$ cat src/rtl/ccr_unit_pkg.sv
// Shared definitions for the condition-code register: flag update modes,
// 68k condition codes and CCR bit positions.
package ccr_unit_pkg;

   typedef enum logic [1:0] {
      MODE_ARITH  = 2'b00,
      MODE_LOGIC  = 2'b01,
      MODE_EXTEND = 2'b10,
      MODE_CMP    = 2'b11
   } flag_mode_e;

   typedef enum logic [3:0] {
      COND_T  = 4'd0,
      COND_F  = 4'd1,
      COND_HI = 4'd2,
      COND_LS = 4'd3,
      COND_CC = 4'd4,
      COND_CS = 4'd5,
      COND_NE = 4'd6,
      COND_EQ = 4'd7,
      COND_VC = 4'd8,
      COND_VS = 4'd9,
      COND_PL = 4'd10,
      COND_MI = 4'd11,
      COND_GE = 4'd12,
      COND_LT = 4'd13,
      COND_GT = 4'd14,
      COND_LE = 4'd15
   } cond_e;

   localparam int unsigned CCR_X = 4;
   localparam int unsigned CCR_N = 3;
   localparam int unsigned CCR_Z = 2;
   localparam int unsigned CCR_V = 1;
   localparam int unsigned CCR_C = 0;

   // Next CCR value for an ALU-driven update; EXTEND keeps Z sticky so
   // multi-precision ADDX/SUBX chains report zero only if every word was zero.
   function automatic logic [4:0] ccr_update(input logic [4:0]  ccr_old,
                                             input flag_mode_e  mode,
                                             input logic        c,
                                             input logic        z,
                                             input logic        v,
                                             input logic        n);
      logic [4:0] r;
      r = ccr_old;
      case (mode)
         MODE_ARITH: begin
            r[CCR_X] = c;
            r[CCR_N] = n;
            r[CCR_Z] = z;
            r[CCR_V] = v;
            r[CCR_C] = c;
         end
         MODE_LOGIC: begin
            r[CCR_N] = n;
            r[CCR_Z] = z;
            r[CCR_V] = 1'b0;
            r[CCR_C] = 1'b0;
         end
         MODE_EXTEND: begin
            r[CCR_X] = c;
            r[CCR_N] = n;
            r[CCR_Z] = ccr_old[CCR_Z] & z;
            r[CCR_V] = v;
            r[CCR_C] = c;
         end
         MODE_CMP: begin
            r[CCR_N] = n;
            r[CCR_Z] = z;
            r[CCR_V] = v;
            r[CCR_C] = c;
         end
         default: r = ccr_old;
      endcase
      return r;
   endfunction

endpackage

$ cat src/rtl/ccr_unit_cond_eval.sv
// Combinational 68k condition evaluator; shared by Bcc/DBcc here and by the
// Scc/TRAPcc decode elsewhere.
module cond_eval
   import ccr_unit_pkg::*;
(
   input  logic [3:0] cond_i,
   input  logic [4:0] ccr_i,
   output logic       result_o
);

   logic n, z, v, c;
   logic unused_x;

   assign n        = ccr_i[CCR_N];
   assign z        = ccr_i[CCR_Z];
   assign v        = ccr_i[CCR_V];
   assign c        = ccr_i[CCR_C];
   assign unused_x = ccr_i[CCR_X];

   always_comb begin
      result_o = 1'b0;
      case (cond_e'(cond_i))
         COND_T:  result_o = 1'b1;
         COND_F:  result_o = 1'b0;
         COND_HI: result_o = ~c & ~z;
         COND_LS: result_o = c | z;
         COND_CC: result_o = ~c;
         COND_CS: result_o = c;
         COND_NE: result_o = ~z;
         COND_EQ: result_o = z;
         COND_VC: result_o = ~v;
         COND_VS: result_o = v;
         COND_PL: result_o = ~n;
         COND_MI: result_o = n;
         COND_GE: result_o = n ~^ v;
         COND_LT: result_o = n ^ v;
         COND_GT: result_o = ~z & (n ~^ v);
         COND_LE: result_o = z | (n ^ v);
         default: result_o = 1'b0;
      endcase
   end

endmodule

$ cat src/rtl/ccr_unit.sv
// Condition-code register with ALU flag capture, X carry-in feedback and a
// registered Bcc/DBcc branch decision.
module ccr_unit
   import ccr_unit_pkg::*;
#(
   parameter int unsigned CNT_BITS = 16
) (
   input  logic                clk,
   input  logic                reset_n,
   input  logic                alu_C,
   input  logic                alu_Z,
   input  logic                alu_V,
   input  logic                alu_N,
   input  logic                flag_we,
   input  logic [1:0]          flag_mode,
   input  logic                ccr_we,
   input  logic [4:0]          ccr_din,
   input  logic                cond_valid,
   input  logic [3:0]          cond,
   input  logic                dbcc,
   input  logic [CNT_BITS-1:0] cnt_in,
   output logic                X,
   output logic [4:0]          ccr,
   output logic                res_valid,
   output logic                cond_true,
   output logic                taken,
   output logic [CNT_BITS-1:0] cnt_out
);

   logic [4:0]          ccr_q, ccr_d;
   logic                res_valid_q;
   logic                cond_true_q, cond_true_d;
   logic                taken_q, taken_d;
   logic [CNT_BITS-1:0] cnt_q, cnt_d;

   logic                eval;
   logic [CNT_BITS-1:0] cnt_dec;

   // Evaluation reads ccr_q, so a same-cycle flag update is not visible.
   cond_eval u_cond_eval (
      .cond_i   (cond),
      .ccr_i    (ccr_q),
      .result_o (eval)
   );

   always_comb begin
      ccr_d = ccr_q;
      if (ccr_we) begin
         ccr_d = ccr_din;
      end else if (flag_we) begin
         ccr_d = ccr_update(ccr_q, flag_mode_e'(flag_mode),
                            alu_C, alu_Z, alu_V, alu_N);
      end
   end

   assign cnt_dec = cnt_in - CNT_BITS'(1);

   always_comb begin
      cond_true_d = eval;
      taken_d     = eval;
      cnt_d       = cnt_in;
      if (dbcc && !eval) begin
         cnt_d   = cnt_dec;
         taken_d = (cnt_dec != '1);
      end else if (dbcc) begin
         taken_d = 1'b0;
      end
   end

   always_ff @(posedge clk or negedge reset_n) begin
      if (!reset_n) begin
         ccr_q <= '0;
      end else begin
         ccr_q <= ccr_d;
      end
   end

   always_ff @(posedge clk or negedge reset_n) begin
      if (!reset_n) begin
         res_valid_q <= 1'b0;
         cond_true_q <= 1'b0;
         taken_q     <= 1'b0;
         cnt_q       <= '0;
      end else begin
         res_valid_q <= cond_valid;
         if (cond_valid) begin
            cond_true_q <= cond_true_d;
            taken_q     <= taken_d;
            cnt_q       <= cnt_d;
         end
      end
   end

   assign ccr       = ccr_q;
   assign X         = ccr_q[CCR_X];
   assign res_valid = res_valid_q;
   assign cond_true = cond_true_q;
   assign taken     = taken_q;
   assign cnt_out   = cnt_q;

endmodule

$ cat config.mk
export PLATFORM = asap7
export DESIGN_NAME = ccr_unit
export DESIGN_NICKNAME = d
export VERILOG_FILES = /design/src/rtl/ccr_unit_pkg.sv /design/src/rtl/ccr_unit_cond_eval.sv /design/src/rtl/ccr_unit.sv
export SDC_FILE = /design/constraint.sdc
export NUM_CORES = 1
export LEC_CHECK = 0
export BUFFER_PORTS_ARGS = -buffer_cell BUFx2_ASAP7_75t_R
export CAP_MARGIN = 40
export CORE_MARGIN = 2
export CORE_UTILIZATION = 45
export CORNER = WC
export DETAILED_ROUTE_END_ITERATION = 6
export PLACE_DENSITY = 0.77
export SETUP_SLACK_MARGIN = 30.0
export SYNTH_ARGS = -nofsm -noshare
export SYNTH_HDL_FRONTEND = slang
export SYNTH_SLANG_ARGS = --single-unit
$ cat constraint.sdc
# times in ps, capacitances in fF
create_clock -name clk -period 590 [get_ports clk]
set_clock_uncertainty 10 [all_clocks]
set_input_delay 0 -clock clk [delete_from_list [all_inputs] [get_ports clk]]
set_output_delay 0 -clock clk [all_outputs]
set_load 2 [all_outputs]
$ cat asap7_excerpts/config.mk
# From asap7/config.mk (excerpt)
# The design's config.mk overrides what is set with ?=.
export DONT_USE_CELLS          = *x1p*_ASAP7* *xp*_ASAP7*
export DONT_USE_CELLS          += SDF* ICG*
export IO_PLACER_H             ?= M4
export IO_PLACER_V             ?= M5
export PLACE_DENSITY ?= 0.60
export MIN_ROUTING_LAYER       ?= M2
export MIN_CLK_ROUTING_LAYER   ?= M4
export MAX_ROUTING_LAYER       ?= M7
$ cat asap7_excerpts/tech.lef
# From asap7/lef/asap7_tech_1x_201209.lef (excerpt)
LAYER M1
  TYPE ROUTING ;
  DIRECTION VERTICAL ;
  PITCH 0.036 ;
  WIDTH 0.018 ;
END M1
LAYER M2
  TYPE ROUTING ;
  DIRECTION HORIZONTAL ;
  WIDTH 0.018 ;
  PITCH 0.045 0.036 ;
END M2
LAYER M3
  TYPE ROUTING ;
  DIRECTION VERTICAL ;
  PITCH 0.036 ;
  WIDTH 0.018 ;
END M3
LAYER M4
  TYPE ROUTING ;
  DIRECTION HORIZONTAL ;
  PITCH 0.048 ;
  WIDTH 0.024 ;
END M4
LAYER M5
  TYPE ROUTING ;
  DIRECTION VERTICAL ;
  PITCH 0.048 ;
  WIDTH 0.024 ;
END M5
LAYER M6
  TYPE ROUTING ;
  DIRECTION HORIZONTAL ;
  PITCH 0.064 ;
  WIDTH 0.032 ;
END M6
LAYER M7
  TYPE ROUTING ;
  DIRECTION VERTICAL ;
  PITCH 0.064 ;
  WIDTH 0.032 ;
  TYPE ROUTING ;
  DIRECTION VERTICAL ;
END M7
# From asap7/lef/asap7sc7p5t_28_R_1x_220121a.lef (excerpt)
SITE asap7sc7p5t
  CLASS CORE ;
  SIZE 0.054 BY 0.270 ;
END asap7sc7p5t
$ cat asap7_excerpts/setRC.tcl
# From asap7/setRC.tcl (excerpt)
# kohm/um and fF/um, for estimates until the routed wires are extracted.
set_layer_rc -layer M2 -resistance 4.62311E-02 -capacitance 1.84542E-01
set_layer_rc -layer M3 -resistance 3.63251E-02 -capacitance 1.53955E-01
set_layer_rc -layer M4 -resistance 2.03083E-02 -capacitance 1.89434E-01
set_layer_rc -layer M5 -resistance 1.93005E-02 -capacitance 1.71593E-01
set_layer_rc -layer M6 -resistance 1.18619E-02 -capacitance 1.76146E-01
set_layer_rc -layer M7 -resistance 1.25311E-02 -capacitance 1.47030E-01
set_wire_rc -signal -resistance 3.23151E-02 -capacitance 1.73323E-01
set_wire_rc -clock -resistance 5.13971E-02 -capacitance 1.44549E-01
$ cat asap7_excerpts/cells.lib
/* An excerpt, not the whole library; the values are those that the flow read. It holds, for a
   selection of cell families, the type with the most instances after synthesis of the first run.
   Some cells of the worst setup path after layout of the first run are included. Some of that
   path's arcs have their delay table, with only the index points near the path's slews and loads.
   All files have the units and conditions of the first. Other cells, attributes and tables are
   omitted. */
/* asap7/lib/NLDM/asap7sc7p5t_INVBUF_RVT_SS_nldm_220122.lib.gz */
library (asap7sc7p5t_INVBUF_RVT_SS_nldm_211120) {
  delay_model : table_lookup;
  capacitive_load_unit (1,ff);
  leakage_power_unit : "1pW";
  time_unit : "1ps";
  voltage_unit : "1V";
  input_threshold_pct_fall : 50;
  input_threshold_pct_rise : 50;
  nom_temperature : 100;
  nom_voltage : 0.63;
  output_threshold_pct_fall : 50;
  output_threshold_pct_rise : 50;
  slew_lower_threshold_pct_fall : 10;
  slew_lower_threshold_pct_rise : 10;
  slew_upper_threshold_pct_fall : 90;
  slew_upper_threshold_pct_rise : 90;
  operating_conditions (PVT_0P63V_100C) {
    process : 1;
    temperature : 100;
    voltage : 0.63;
  }
  cell (BUFx2_ASAP7_75t_R) {
    area : 0.0729;
    leakage_power () {
      value : 1885.9;
    }
    pin (Y) {
      direction : output;
      function : "A";
    }
    pin (A) {
      direction : input;
      capacitance : 0.5065;
      rise_capacitance : 0.5065;
      fall_capacitance : 0.506375;
    }
  }
  cell (INVx1_ASAP7_75t_R) {
    area : 0.04374;
    leakage_power () {
      value : 707.158;
    }
    pin (Y) {
      direction : output;
      function : "!A";
    }
    pin (A) {
      direction : input;
      capacitance : 0.578766;
      rise_capacitance : 0.578766;
      fall_capacitance : 0.578112;
    }
  }
}
/* asap7/lib/NLDM/asap7sc7p5t_OA_RVT_SS_nldm_211120.lib.gz */
library (asap7sc7p5t_OA_RVT_SS_nldm_211120) {
  lu_table_template (delay_template_7x7_x1) {
    variable_1 : input_net_transition;
    variable_2 : total_output_net_capacitance;
  }
  cell (OA211x2_ASAP7_75t_R) {
    area : 0.11664;
    pin (Y) {
      direction : output;
      function : "(A1 * B * C) + (A2 * B * C)";
      timing () {
        related_pin : "A1";
        timing_sense : positive_unate;
        timing_type : combinational;
        cell_fall (delay_template_7x7_x1) {
          index_1 ("40, 80, 160");
          index_2 ("1.44, 2.88");
          values ( \
            "56.8861, 62.9885", \
            "65.9658, 72.1268", \
            "79.7234, 86.2773" \
          );
        }
      }
    }
    pin (A1) {
      direction : input;
      capacitance : 0.452518;
      rise_capacitance : 0.450054;
      fall_capacitance : 0.452518;
    }
    pin (A2) {
      direction : input;
      capacitance : 0.481403;
      rise_capacitance : 0.481403;
      fall_capacitance : 0.480953;
    }
    pin (B) {
      direction : input;
      capacitance : 0.364942;
      rise_capacitance : 0.364942;
      fall_capacitance : 0.359935;
    }
    pin (C) {
      direction : input;
      capacitance : 0.375156;
      rise_capacitance : 0.375156;
      fall_capacitance : 0.368269;
    }
  }
  cell (OAI21x1_ASAP7_75t_R) {
    area : 0.11664;
    pin (Y) {
      direction : output;
      function : "(!A1 * !A2) + (!B)";
      timing () {
        related_pin : "A1";
        timing_sense : negative_unate;
        timing_type : combinational;
        cell_rise (delay_template_7x7_x1) {
          index_1 ("10, 20, 40");
          index_2 ("1.44, 2.88");
          values ( \
            "21.1769, 30.4519", \
            "24.2141, 33.5061", \
            "30.4295, 39.6214" \
          );
        }
      }
    }
    pin (A1) {
      direction : input;
      capacitance : 1.02824;
      rise_capacitance : 1.02824;
      fall_capacitance : 1.01848;
    }
    pin (A2) {
      direction : input;
      capacitance : 0.874367;
      rise_capacitance : 0.874367;
      fall_capacitance : 0.872499;
    }
    pin (B) {
      direction : input;
      capacitance : 1.16756;
      rise_capacitance : 1.16664;
      fall_capacitance : 1.16756;
    }
  }
}
/* asap7/lib/NLDM/asap7sc7p5t_SEQ_RVT_SS_nldm_220123.lib */
library (asap7sc7p5t_SEQ_RVT_SS_nldm_220123) {
  lu_table_template (delay_template_7x7) {
    variable_1 : input_net_transition;
    variable_2 : total_output_net_capacitance;
  }
  cell (DFFASRHQNx1_ASAP7_75t_R) {
    area : 0.37908;
    leakage_power () {
      value : 4004.39;
    }
    pin (QN) {
      direction : output;
      function : "IQN";
      timing () {
        related_pin : "CLK";
        timing_sense : non_unate;
        timing_type : rising_edge;
        cell_fall (delay_template_7x7) {
          index_1 ("40, 80");
          index_2 ("2.88, 5.76");
          values ( \
            "116.347, 136.878", \
            "127.4, 147.952" \
          );
        }
      }
    }
    pin (CLK) {
      direction : input;
      capacitance : 0.433982;
      rise_capacitance : 0.433982;
      fall_capacitance : 0.433396;
    }
    pin (D) {
      direction : input;
      capacitance : 0.527811;
      rise_capacitance : 0.527811;
      fall_capacitance : 0.521693;
    }
    pin (RESETN) {
      direction : input;
      capacitance : 0.704025;
      rise_capacitance : 0.704025;
      fall_capacitance : 0.701066;
    }
    pin (SETN) {
      direction : input;
      capacitance : 1.02641;
      rise_capacitance : 1.02641;
      fall_capacitance : 1.0259;
    }
    ff (IQN,IQNN) {
      clear : "!SETN";
      clocked_on : "CLK";
      next_state : "!D";
      preset : "!RESETN";
    }
  }
}
/* asap7/lib/NLDM/asap7sc7p5t_SIMPLE_RVT_SS_nldm_211120.lib.gz */
library (asap7sc7p5t_SIMPLE_RVT_SS_nldm_211120) {
  lu_table_template (delay_template_7x7_x1) {
    variable_1 : input_net_transition;
    variable_2 : total_output_net_capacitance;
  }
  cell (AND2x2_ASAP7_75t_R) {
    area : 0.08748;
    pin (Y) {
      direction : output;
      function : "(A * B)";
      timing () {
        related_pin : "B";
        timing_sense : positive_unate;
        timing_type : combinational;
        cell_fall (delay_template_7x7_x1) {
          index_1 ("40, 80, 160");
          index_2 ("1.44, 2.88");
          values ( \
            "40.9098, 45.5245", \
            "52.0512, 57.0897", \
            "67.3305, 72.7524" \
          );
        }
      }
    }
    pin (A) {
      direction : input;
      capacitance : 0.447496;
      rise_capacitance : 0.447496;
      fall_capacitance : 0.437154;
    }
    pin (B) {
      direction : input;
      capacitance : 0.490388;
      rise_capacitance : 0.489888;
      fall_capacitance : 0.490388;
    }
  }
  cell (AND3x1_ASAP7_75t_R) {
    area : 0.08748;
    pin (Y) {
      direction : output;
      function : "(A * B * C)";
      timing () {
        related_pin : "B";
        timing_sense : positive_unate;
        timing_type : combinational;
        cell_rise (delay_template_7x7_x1) {
          index_1 ("40, 80");
          index_2 ("5.76, 11.52");
          values ( \
            "77.1528, 114.174", \
            "85.4191, 122.484" \
          );
        }
      }
    }
    pin (A) {
      direction : input;
      capacitance : 0.548668;
      rise_capacitance : 0.547046;
      fall_capacitance : 0.548668;
    }
    pin (B) {
      direction : input;
      capacitance : 0.511133;
      rise_capacitance : 0.511133;
      fall_capacitance : 0.501984;
    }
    pin (C) {
      direction : input;
      capacitance : 0.510343;
      rise_capacitance : 0.510343;
      fall_capacitance : 0.499426;
    }
  }
  cell (NOR2x1_ASAP7_75t_R) {
    area : 0.08748;
    pin (Y) {
      direction : output;
      function : "(!A * !B)";
      timing () {
        related_pin : "B";
        timing_sense : negative_unate;
        timing_type : combinational;
        cell_fall (delay_template_7x7_x1) {
          index_1 ("160, 320");
          index_2 ("5.76, 11.52, 23.04");
          values ( \
            "87.6635, 122.453, 178.686", \
            "120.683, 169.392, 239.551" \
          );
        }
      }
    }
    pin (A) {
      direction : input;
      capacitance : 0.940205;
      rise_capacitance : 0.913092;
      fall_capacitance : 0.940205;
    }
    pin (B) {
      direction : input;
      capacitance : 0.955654;
      rise_capacitance : 0.955654;
      fall_capacitance : 0.953931;
    }
  }
  cell (OR3x1_ASAP7_75t_R) {
    area : 0.08748;
    leakage_power () {
      value : 1201.74;
    }
    pin (Y) {
      direction : output;
      function : "(A) + (B) + (C)";
    }
    pin (A) {
      direction : input;
      capacitance : 0.549179;
      rise_capacitance : 0.549179;
      fall_capacitance : 0.548439;
    }
    pin (B) {
      direction : input;
      capacitance : 0.510903;
      rise_capacitance : 0.504309;
      fall_capacitance : 0.510903;
    }
    pin (C) {
      direction : input;
      capacitance : 0.511424;
      rise_capacitance : 0.50249;
      fall_capacitance : 0.511424;
    }
  }
}
Use of the excerpt's cells after synthesis of the first run
Cells by type
  INVx1: count 48, area of all instances 2.100 um^2
  DFFASRHQNx1: count 24, area of all instances 9.098 um^2
  BUFx2: count 21, area of all instances 1.531 um^2
  OR3x1: count 20, area of all instances 1.750 um^2
  OA211x2: count 19, area of all instances 2.216 um^2
  AND3x1: count 17, area of all instances 1.487 um^2
  NOR2x1: count 10, area of all instances 0.875 um^2
  AND2x2: count 5, area of all instances 0.437 um^2
  OAI21x1: count 4, area of all instances 0.467 um^2
  other types (16): count 68, area of all instances 7.538 um^2
  all cells: count 236, area of all instances 27.498 um^2

Slew, load and delay along the final worst setup path of the first run
Extracted parasitics: loads include the wires, and delays are computed at the effective capacitance, not at the whole load.
Launch
  kind: register to register
  clock arrival at the launching flip-flop: 72.7 ps
Arc by arc
  DFFASRHQNx1: timing arc CLK->QN, transitions rise->fall, wire delay to the input 0.0 ps, slew at the input 63.6 ps, output load 3.32 fF, arc delay 125.9 ps, arrival at the output 198.6 ps
  AND2x2: timing arc B->Y, transitions fall->fall, wire delay to the input 0.2 ps, slew at the input 65.1 ps, output load 0.61 fF, arc delay 45.1 ps, arrival at the output 243.9 ps
  OA21x2: timing arc A2->Y, transitions fall->fall, wire delay to the input 0.0 ps, slew at the input 13.1 ps, output load 1.63 fF, arc delay 39.0 ps, arrival at the output 282.9 ps
  OAI21x1: timing arc A1->Y, transitions fall->rise, wire delay to the input 0.1 ps, slew at the input 18.7 ps, output load 2.57 fF, arc delay 31.0 ps, arrival at the output 314.0 ps
  AND3x1: timing arc B->Y, transitions rise->rise, wire delay to the input 0.3 ps, slew at the input 48.3 ps, output load 11.49 fF, arc delay 114.3 ps, arrival at the output 428.6 ps
  NOR2x1: timing arc B->Y, transitions rise->fall, wire delay to the input 1.9 ps, slew at the input 178.3 ps, output load 5.98 fF, arc delay 92.5 ps, arrival at the output 523.0 ps
  OA211x2: timing arc A1->Y, transitions fall->fall, wire delay to the input 0.7 ps, slew at the input 101.4 ps, output load 0.70 fF, arc delay 66.4 ps, arrival at the output 590.1 ps
End of the path
  arrival time: 590.1 ps
  required time: 653.7 ps
  slack: 63.6 ps

==> results of run 1 <==
==> path summary, 6_finish.rpt <==
| kind | startpoint | end | slack [ps] | cells past startpoint |
|---|---|---|---|---|
| worst max-delay path | ccr[3] | cnt_out[1] | 64 | 6 |
| worst min-delay path | alu_N | ccr[3] | 5 | 4 |
| worst max register to register | ccr[3] | cnt_out[1] | 64 | 6 |
| worst min register to register | cnt_out[10] | cnt_out[10] | 97 | 2 |
| max in group asynchronous | reset_n | cnt_out[10] | 504 | 5 |
| min in group asynchronous | reset_n | cnt_out[4] | 20 | 5 |
==> cells in the mapped netlist (4+ instances only) <==
master	count	area [sq um]
AND2x2	5	0.437
BUFx2	21	1.53
AND3x1	17	1.49
NOR2x1	10	0.875
OA211x2	19	2.22
OA21x2	15	1.53
OR4x1	17	1.74
DFFASRHQNx1	24	9.10
OAI21x1	4	0.467
AO21x1	5	0.437
INVx1	48	2.10
OR3x1	20	1.75
AOI21x1	9	1.05
==> cell usage in the layout, fill, tap and decap left out, types with 2 or more instances in the layout <==
master         n
AND2x2         5
AND3x1        17
AND4x1         3
AO21x1         5
AO221x1        3
AO22x1         3
AOI21x1        9
AOI22x1        2
BUFx2        108
DFFASRHQNx1   24
INVx1         47
NAND2x1        2
NOR2x1        10
OA211x2       19
OA21x2        15
OAI21x1        4
OR3x1         20
OR4x1         17
OR5x1          3
TIEHIx1       24
==> where the power goes <==
part / internal, mW / leakage, nW / switching, mW / total [mW]
combinational: 0.0217 / 268 / 0.0208 / 0.0428
clock: 0.00858 / 6.13 / 0.0116 / 0.0201
sequential: 0.0363 / 59.1 / 0.00265 / 0.0390
==> routing by layer <==
| layer | part of all wire (%) | wire [um] | up-vias | GRT usage [%] |
|---|---|---|---|---|
| M1 | - | - | 1012 | - |
| M2 | 34 | 227 | 1288 | 12.3 |
| M3 | 48 | 317 | 170 | 11.6 |
| M4 | 13 | 88 | 28 | 2.98 |
| M5 | 4.2 | 28 | 0 | 1.72 |
| M6 | 0 | 0 | 0 | 0 |
| M7 | 0 | 0 | - | 0 |
==> flip-flops by register name, indices dropped and copies added, names as in the netlist <==
signal / cells
taken: 1
cnt_out: 16
ccr: 5
res_valid: 1
cond_true: 1
==> logic make-up (layout without fill, tap and decap cells) <==
family                    count (synthesis)  in the layout  share of synthesized area (%)
buffers and inverters                    70            157                           13.5
DFF                                      24             24                           33.1
AOI/OAI and AO/OA                        62             62                           26.5
other                                     1             24                          0.159
xor gates and xnor gates                  1              1                          0.583
and+or+nand+nor                          78             78                           26.2
==> layout make-up <==
cell class | instances | area [sq um] | share of cell area, %
clock buffers | 4 | 0.394 | 1.08
inverters | 48 | 2.11 | 5.78
multi-input cells | 141 | 14.6 | 40.0
flip-flops and latches | 24 | 9.10 | 24.9
well taps | 56 | 1.63 | 4.46
tie cells | 24 | 1.05 | 2.87
repair buffers | 105 | 7.65 | 20.9
==> critical path, delay by kind of cell (launching register included) <==
kind	cells	cell delay, ps
AND/OR/NAND/NOR	3	252
AO/OA/AOI/OAI	3	136
flip-flops	1	126
==> through the flow <==
stage          std cells  power [mW]  worst slack (ps)  cell area [sq um]  hold WS (ps)
2_1_floorplan        259      0.0679               106               28.5         -38.2
3_3_place_gp         354      0.0782              81.5               33.0          24.9
3_5_place_dp         354      0.0786              70.5               33.0          27.1
4_1_cts              396       0.102              65.2               36.1         0.150
5_1_grt              402       0.107              43.3               36.6         0.318
6_report             402       0.102              63.6               36.6          5.27
==> timing repair <==
action                                 4_1_cts  5_1_grt
gates resized for setup                      0        0
endpoints found under the hold margin       41        6
hold buffers                                38        6
==> impl_summary.md, run 1 <==
CTS
The number of buffers on the longest clock path is 2. After clock tree synthesis, the clock-pin slew on the worst setup and hold paths is 64 ps. The total clock buffers created by CTS is 3. The worst-skew pair later-pin latency is 73 ps.

The tree built by TritonCTS fans out to 24 sinks. The tree is rooted in a BUFx2. TritonCTS built the clock tree. CTS built an H-tree with a depth of 1. The number of post-CTS setup repair buffers is 0.

Yosys
The number of flip-flops and latches in the synthesized netlist is 24. Sequential cells were found to cover 33.1% of the synthesized design area. The post-synthesis instance total is 236.

The number of library cell types mapped by synthesis is 25. The synthesized area per cell is 0.117 sq um. For this run, asynchronously set or reset flops after synthesis account for 100%.

For this run, the number of Yosys warnings is 1. For this run, the leading register cell type out of synthesis is DFFASRHQNx1. The cell area after technology mapping is 27.5 sq um.

Drt
The number of nets still failing antenna checks after routing is 0. Detailed routing inserted a total of 2498 vias. The number of iterations in the first detailed-routing pass is 4. The per-cell routed wire length is 1.65 um.

The number of DRC markers after the initial detailed-route iteration is 122. The per-cell via count in the routed design is 6.21. After detailed routing, the total wire length is 662 um.

The total DRC errors in the routed layout is 0.

Floorplan
The initialized floorplan defines 28 standard-cell rows. The total core area is 58.4 sq um. The overall die area is 140 sq um. The die is 11.8 um wide. The effective utilization at floorplan is 47.1%.

The number of placed I/O pins is 62. The die is 11.8 um tall.

Worst setup path
Walking the worst path, the cells encountered are AND2x2 -> OA21x2 -> OAI21x1 -> AND3x1 -> NOR2x1 -> OA211x2. Along the worst path, the maximum fanout reaches 16. The largest individual stage delay along the critical path comes from the cell DFFASRHQNx1. At the worst endpoint, the arrival time is 590 ps. The stage delay of the slowest cell on the critical path is 126 ps. The setup path with the least slack is of type reg -> reg. The required time of the critical path is 654 ps. The startpoint kind of the worst setup timing path is a register. STA classifies the critical path endpoint as a register.

Global route
The global-route wire length before repair is 1.10 mm. The total routing resource utilization after global routing is 5.84%. Summed over all layers, the global routing overflow is 0. The number of global-route vias before repair is 2397. Entering global routing, the biggest net connects 42 pins.

STA
Adding up every negative setup slack in the final design gives 0 ps. The peak clock frequency supported by timing is 1.90 GHz. The setup violation total in the final timing report is 0. Counting I/O delays and the setup requirement, the final critical path takes 526 ps. The total count of max-transition violations in the final report is 0. In this run the tightest slew margin relative to its limit is 26.2%.

The number of hold violations in the final report is 0. The worst path uses 89.2% of the clock period. Setup repair after global routing left no endpoint under its margin.

For the pin with the worst max-slew slack, the measured transition is 236 ps.

Finish
The number of antenna cells inserted is 0. Cells fill 62.7% of the core in the end. The number of nets in the layout is 384.

The proportion of layout cells with a drive suffix above 1 is 44.2%. After filler insertion, the fill cell instance count of the layout stands at 339. The layout overhead on the synthesized area is 33.0%.

Min path
The type of the tightest min-delay check is in -> reg.

Power
The worst vdd rail ir drop is 0.787 mV. The leakage component of the power is 334 nW. Dividing total power by cell area gives a power density of 2790 nW/um^2.

Flow run
The number of violations of the max-capacitance limit is 0.

Placement
The count of port buffers added during placement is 61. Routability-driven placement finished with a final weighted congestion of 0.550. The estimated wirelength of the detail-placed design is 503 um.

Run status
The flow ran to the end, and the final reports show no timing, DRC or antenna violations.
Note: power is estimated with default switching activity, not from simulation.
==> run 2, diff against run 1 <==
Settings changed: RECOVER_POWER set to 50, SKIP_CTS_REPAIR_TIMING set to 1.
==> run 2 against run 1 <==
The flow now finishes with violations (hold timing); global-route usage is 0.30 points lower; total power is 0.18% lower; cell count is 0.25% lower; fmax is 0.72% higher; die area stayed put; critical path depth stayed put; count of clock-buffer cells in the layout stayed put; wire length is 0.30% lower; clock power hardly changed; core utilization is 0.12 points lower; sequential cell count stayed put.
==> impl_summary.md, run 2 (synthesis gave the netlist of run 1 again) <==
Global route
The number of global-route vias before repair came to 2231 (was 2397). The total congestion overflow after global routing was 0 (unchanged). The M3 layer usage reported by global route came to 10.5% (was 11.6%). The largest net degree at the start of global routing was 42 (unchanged). The total routing resource utilization after global routing came to 5.54% (was 5.84%). The M4 routing resource usage after global routing is 2.92% (was 2.98%). The global-route wire length before repair is 1.04 mm (was 1.10 mm). The M2 routing resource usage after global routing is 11.9% (was 12.3%).

The most congested layer reported by global routing is M2 (unchanged).

Min path
The type of the tightest min-delay check is in -> async (was in -> reg).

CTS
The worst-skew pair later-pin latency is 72 ps (was 73 ps). The clock-pin slew of the registers on the worst-case setup and hold paths is 66 ps (was 64 ps). The root buffer cell is BUFx2 (unchanged). The H-tree depth came to 1 (unchanged). The clock net sink count is 24 (unchanged). The total clock buffers created by CTS is 3 (unchanged). The number of buffers on the longest clock path is 2 (unchanged). The TritonCTS clock tree is done (unchanged).

Power
The total power per unit cell area is 2790 nW/um^2 (about the same). The leakage component of the power came to 333 nW (was 334 nW). The worst vdd rail ir drop is 0.791 mV (was 0.787 mV).

Finish
The number of antenna cells inserted is 0 (unchanged). The proportion of layout cells with a drive suffix above 1 was 44.1% (was 44.2%). The area of the multi-input gates is 14.6 sq um (unchanged). The layout overhead on the synthesized area was 32.8% (was 33.0%).

The number of flip-flops in the largest register is 16 (unchanged). Commonest cells after routing, fill and taps aside: 107 x BUFx2, 47 x INVx1, 24 x DFFASRHQNx1, 24 x TIEHIx1, 20 x OR3x1 (was 108 x BUFx2, 47 x INVx1, 24 x DFFASRHQNx1, 24 x TIEHIx1, 20 x OR3x1). The number of inserted filler cells in the final layout is 354 (was 339). The number of nets in the layout was 383 (was 384). The commonest non-fill, non-tap cell in the layout is BUFx2 (unchanged). The sequential cell area was 9.10 sq um (unchanged).

The cell area after layout is 36.5 sq um (was 36.6 sq um). The share of the core filled with cells came to 62.5% (was 62.7%).

STA
The shortest period the worst path allows is 523 ps (was 526 ps). The total count of max-transition violations in the final report is 0 (unchanged). The number of hold violations in the final report came to 3 (was 0). The setup violation total in the final timing report came to 0 (unchanged). The smallest hold slack came to -2.42 ps (was 5.27 ps). The peak clock frequency supported by timing is 1.91 GHz (was 1.90 GHz). The actual slew at the worst max-slew pin is 239 ps (was 236 ps). Unrepaired setup endpoints after global routing: false (unchanged). The final critical-path share of the clock period is 88.6% (was 89.2%). The worst max-slew margin expressed relative to the limit came to 25.4% (was 26.2%). The total negative setup slack was 0 ps (unchanged).

Floorplan
The effective utilization at floorplan came to 47.1% (unchanged). The overall die area is 140 sq um (unchanged). The die height is 11.8 um (unchanged).

The placement row count is 28 (unchanged). The total core area is 58.4 sq um (unchanged). The x dimension of the die is 11.8 um (unchanged). The number of placed I/O pins is 62 (unchanged).

Placement
The estimated wirelength of the detail-placed design is 503 um (unchanged). The routability congestion estimate from global placement is 0.550 (unchanged). The count of port buffers added during placement is 61 (unchanged). The instance area at placement was 33.0 sq um (unchanged).

Worst setup path
The slowest cell on the critical path was DFFASRHQNx1 (unchanged). The stage delay of the slowest cell on the critical path came to 126 ps (about the same). Chain of cells forming the critical path: AND2x2 -> OA21x2 -> OAI21x1 -> AND3x1 -> NOR2x1 -> OA211x2 (unchanged).

The top fanout value on the critical path is 16 (unchanged). The required time of the critical path is 654 ps (about the same). The critical path capture point type is a register (unchanged). The data arrival at the endpoint of the critical path is 587 ps (was 590 ps).

The worst setup path category is reg -> reg (unchanged). The startpoint kind of the worst setup timing path is a register (unchanged).

Drt
The number of nets still failing antenna checks after routing was 0 (unchanged). The number of DRC markers after the initial detailed-route iteration came to 120 (was 122). The number of iterations in the first detailed-routing pass is 4 (unchanged).

The per-cell routed wire length was 1.65 um (about the same). The vias after detailed routing is 2496 (was 2498). The total detailed-routing wirelength is 660 um (was 662 um).

The total DRC errors in the routed layout is 0 (unchanged). The per-cell via count in the routed design is 6.22 (was 6.21).

Run status
Outcome: complete, but fails checks (was finished, final reports clean). The final reports fail on hold timing.

Flow run
The number of violations of the max-capacitance limit is 0 (unchanged).
-- run 2: cell types whose count changed in the layout (fill, tap and decap cells not counted), sizes merged --
| cell | delta |
|---|---|
| BUF | -1 |
-- run 2: area by class of cell --
type / count / share of cell area, %
Tap cell: 56 / 4.47
Tie cell: 24 / 2.88
Sequential cell: 24 / 24.9
Clock buffer: 4 / 1.08
Timing Repair Buffer: 104 / 20.8
Multi-Input combinational cell: 141 / 40.1
Inverter: 48 / 5.79
-- run 2: path summary, 6_finish.rpt --
path / start / depth (start not counted) / end / slack (ps)
setup / recovery: ccr[3] / 6 / cnt_out[1] / 67
hold reg to reg: cnt_out[10] / 2 / cnt_out[10] / 97
min in group clk: cnt_in[1] / 3 / cnt_out[1] / 5
hold / removal: reset_n / 4 / cnt_out[4] / -2
setup reg to reg: ccr[3] / 6 / cnt_out[1] / 67
max in group asynchronous: reset_n / 4 / cnt_out[12] / 525
-- run 2: routing by layer --
layer  vias up  share of wire [%]  wire, um
M7           -                  0         0
M6           0                  0         0
M5           0                4.7        31
M4          34                 12        82
M3         159                 48       316
M2        1293                 35       229
M1        1010                  -         -
-- run 2: through the flow --
step           power, mW  worst slack [ps]  std cells
3_3_place_gp      0.0782              81.5        354
6_report           0.102              67.3        401
2_1_floorplan     0.0679               106        259
4_1_cts           0.0982              65.2        358
5_1_grt            0.106              43.3        401
3_5_place_dp      0.0786              70.5        354
-- run 2: worst max-delay path: cells and delay by family, from the launching register on --
kind	cells	cell delay, ps
and+or+nand+nor	3	250
AOI/OAI and AO/OA	3	136
DFF	1	126
-- run 2: report_power, final --
part | leakage, nW | internal, mW | total [mW] | switching [mW]
Combinational | 267 | 0.0216 | 0.0427 | 0.0207
Sequential | 59.1 | 0.0363 | 0.0390 | 0.00264
Clock | 6.13 | 0.00858 | 0.0201 | 0.0115
Total | 333 | 0.0665 | 0.102 | 0.0349
==> run 3, diff against run 2 <==
Settings changed: HOLD_SLACK_MARGIN set to 8.0, PLACE_DENSITY 0.77 to 0.78, SYNTH_HIERARCHICAL set to 1, SYNTH_MINIMUM_KEEP_SIZE set to 0.
==> run 3 against run 2 <==
The run now ends clean; wire length rose by 1.4%; final area rose by 1.8%; cell count fell by 1.7%; synthesized cell count fell by 19%; total power fell by 2.2%; critical path type unchanged.
==> impl_summary.md, run 3 <==
Worst setup path
The startpoint kind of the worst setup timing path is a register (unchanged). The top fanout value on the critical path is 7 (was 16). The endpoint of the most critical register-to-register path is cnt_out[6] (was cnt_out[1]). The startpoint of the worst-slack reg-to-reg timing path is ccr[1] (was ccr[3]). The reg-to-reg setup timing slack is 36 ps (was 67 ps).

The number of cells on the worst reg-to-reg path is 9 (was 6). The critical path capture point type is a register (unchanged). The worst setup path category is reg -> reg (unchanged). The required time of the critical path is 658 ps (was 654 ps).

The data arrival at the endpoint of the critical path came to 622 ps (was 587 ps).

Floorplan
The effective utilization at floorplan was 46.8% (was 47.1%). The number of placed I/O pins is 62 (unchanged). The die height came to 11.5 um (was 11.8 um). The total core area is 53.9 sq um (was 58.4 sq um). The overall die area is 132 sq um (was 140 sq um). The x dimension of the die came to 11.5 um (was 11.8 um). The placement row count is 27 (was 28).

STA
The peak clock frequency supported by timing is 1.81 GHz (was 1.91 GHz). The actual slew at the worst max-slew pin was 223 ps (was 239 ps). The setup violation total in the final timing report is 0 (unchanged). The total negative setup slack was 0 ps (unchanged).

The final critical-path share of the clock period is 93.9% (was 88.6%). The smallest hold slack is 7.04 ps (was -2.42 ps). The number of hold violations in the final report is 0 (was 3). The shortest period the worst path allows is 554 ps (was 523 ps). The total count of max-transition violations in the final report is 0 (unchanged). Unrepaired setup endpoints after global routing: false (unchanged). The worst max-slew margin expressed relative to the limit came to 30.3% (was 25.4%).

Yosys
The sequential cell area fraction in the yosys report is 36.0% (was 33.1%). The number of synthesis warnings is 33 (was 1). Most numerous cell types in the synthesized netlist: 39 x INVx1, 24 x DFFASRHQNx1, 14 x NAND2x1 (was 48 x INVx1, 24 x DFFASRHQNx1, 21 x BUFx2).

The synthesized area per cell was 0.133 sq um (was 0.117 sq um). The post-synthesis instance total is 190 (was 236). The top cell type by total area after synthesis is DFFASRHQNx1 (unchanged). Largest cells by area after synthesis: DFFASRHQNx1 36%, OA31x2 9.5%, INVx1 6.8%, OA21x2 5.3%, NAND2x1 4.9% (was DFFASRHQNx1 33%, OA211x2 8.1%, INVx1 7.6%, OR3x1 6.4%, OR4x1 6.3%). The number of library cell types mapped by synthesis is 34 (was 25).

The number of flip-flops and latches in the synthesized netlist is 24 (unchanged). The dominant cell by count in the synthesized netlist is INVx1 (unchanged). The most used flip-flop cell after synthesis is DFFASRHQNx1 (unchanged).

The share of synthesized registers carrying an async set or reset was 100% (unchanged). The cell area after technology mapping came to 25.2 sq um (was 27.5 sq um). The fraction of post-synthesis cell area in the top cell type by area is 36.0% (was 33.1%).

Placement
The estimated wirelength of the detail-placed design came to 463 um (was 503 um). The count of port buffers added during placement came to 61 (unchanged). The routability congestion estimate from global placement is 0.535 (was 0.550).

Global route
The M3 layer usage reported by global route is 10.2% (was 10.5%). The most congested layer reported by global routing is M3 (was M2). The M4 routing resource usage after global routing came to 2.21% (was 2.92%).

The global-route wire length before repair is 911 um (was 1.04 mm). The M2 routing resource usage after global routing is 9.91% (was 11.9%). The number of global-route vias before repair is 1900 (was 2231).

The largest net degree at the start of global routing was 32 (was 42). The total congestion overflow after global routing is 0 (unchanged). The total routing resource utilization after global routing is 5.14% (was 5.54%).

Flow run
The number of violations of the max-capacitance limit is 0 (unchanged).

Drt
The per-cell via count in the routed design is 5.97 (was 6.22). The total detailed-routing wirelength is 669 um (was 660 um). The number of DRC markers after the initial detailed-route iteration came to 48 (was 120). The detailed-routing wirelength on M2 came to 213 um (was 229 um). The total DRC errors in the routed layout is 0 (unchanged). The per-cell routed wire length is 1.70 um (was 1.65 um).

The number of iterations in the first detailed-routing pass is 2 (was 4). The number of nets still failing antenna checks after routing is 0 (unchanged). The M3 routed wirelength is 327 um (was 316 um). The vias after detailed routing came to 2354 (was 2496). The M4 wirelength from detailed routing is 73 um (was 82 um).

Finish
The number of antenna cells inserted is 0 (unchanged). The number of flip-flops in the largest register is 16 (unchanged). The number of inserted filler cells in the final layout was 291 (was 354). The proportion of layout cells with a drive suffix above 1 is 54.4% (was 44.1%). The commonest non-fill, non-tap cell in the layout was BUFx2 (unchanged). Commonest cells after routing, fill and taps aside: 136 x BUFx2, 36 x INVx1, 24 x DFFASRHQNx1, 24 x TIEHIx1, 14 x NAND2x1 (was 107 x BUFx2, 47 x INVx1, 24 x DFFASRHQNx1, 24 x TIEHIx1, 20 x OR3x1).

The layout overhead on the synthesized area is 47.2% (was 32.8%). The share of the core filled with cells is 68.9% (was 62.5%). The number of nets in the layout is 378 (was 383).

CTS
The worst-skew pair later-pin latency is 72 ps (about the same). The TritonCTS clock tree is done (unchanged). The clock-pin slew of the registers on the worst-case setup and hold paths is 65 ps (was 66 ps). The root buffer cell is BUFx2 (unchanged).

The total clock buffers created by CTS came to 3 (unchanged). The clock net sink count is 24 (unchanged). The H-tree depth was 1 (unchanged). The number of buffers on the longest clock path is 2 (unchanged).

Min path
Counting instances, the worst hold path has a depth of 5. The terminating pin of the worst hold path is cnt_out[7]. The worst min-delay path startpoint is cnt_in[7]. The type of the tightest min-delay check is in -> reg (was in -> async).

Power
The worst vdd rail ir drop is 1.22 mV (was 0.791 mV). The total power per unit cell area was 2680 nW/um^2 (was 2790 nW/um^2). The leakage component of the power is 335 nW (was 333 nW).

Run status
Outcome: finished, final reports clean (was complete, but fails checks).
run 3: cell count changes after synthesis, sizes merged, moves of 9 or more:
cell	before	now
OR3	20	11
AND3	17	7
NAND2	2	14
OA31	1	11
OA211	19	2
BUF	22	10
run 3: cells by family (layout without fill, tap and decap cells):
family                 Yosys count  count (layout)  synth area share, %
AND/OR/NAND/NOR                 64              64                 24.6
buffers and inverters           50             177                 10.2
AO/OA/AOI/OAI                   45              45                 25.1
flip-flops                      24              24                 36.0
XOR/XNOR                         6               6                 3.87
other                            1              24                0.173
run 3: metal layers:
layer | share of wire [%] | vias to the layer above
M4 | 11 | 37
M6 | 0 | 0
M2 | 32 | 1226
M5 | 8.1 | 0
M7 | 0 | -
M3 | 49 | 168
M1 | - | 923
run 3: final cells by class:
| class | count | area [sq um] | share of cell area, % |
|---|---|---|---|
| Inverter | 40 | 1.81 | 4.87 |
| Tie cell | 24 | 1.05 | 2.83 |
| Sequential cell | 24 | 9.10 | 24.5 |
| Multi-Input combinational cell | 115 | 13.5 | 36.4 |
| Clock buffer | 4 | 0.394 | 1.06 |
| Tap cell | 54 | 1.57 | 4.24 |
| Timing Repair Buffer | 133 | 9.70 | 26.1 |
run 3: where the power goes:
part           total [mW]  switching (mW)  internal [mW]
clock              0.0200          0.0114        0.00858
combinational      0.0411          0.0193         0.0215
sequential         0.0385         0.00241         0.0360
run 3: worst max path at each step:
stage | start | to | slack, ps | cells after the start
3_5_place_dp | ccr[3] | cnt_out[15] | 42 | 9
4_1_cts | ccr[3] | cnt_out[15] | 34 | 9
5_1_grt | ccr[1] | cnt_out[6] | 29 | 9
2_1_floorplan | ccr[3] | cnt_out[12] | 30 | 10
3_3_place_gp | ccr[3] | cnt_out[12] | 50 | 9
6_report | ccr[1] | cnt_out[6] | 36 | 9
run 3: per-stage QoR:
step                      cell area, sq um  instances  worst slack [ps]  power [mW]
after CTS                             31.9        322              33.8      0.0920
after floorplan                       26.3        213              30.1      0.0613
final                                 37.1        394              36.3      0.0995
after global placement                31.5        318              50.3      0.0723
after detailed placement              31.5        318              41.7      0.0726
after global routing                  37.1        394              29.3       0.103
run 3: worst max-delay path, stage by stage, from the launching register on:
cell and delay [ps]:
DFFASRHQNx1 113, INVx2 31, NAND3x1 16, OA211x2 62, AO221x1 49, AO22x2 53, OR4x1 104, XNOR2x1 50
BUFx2 35, OA21x2 35
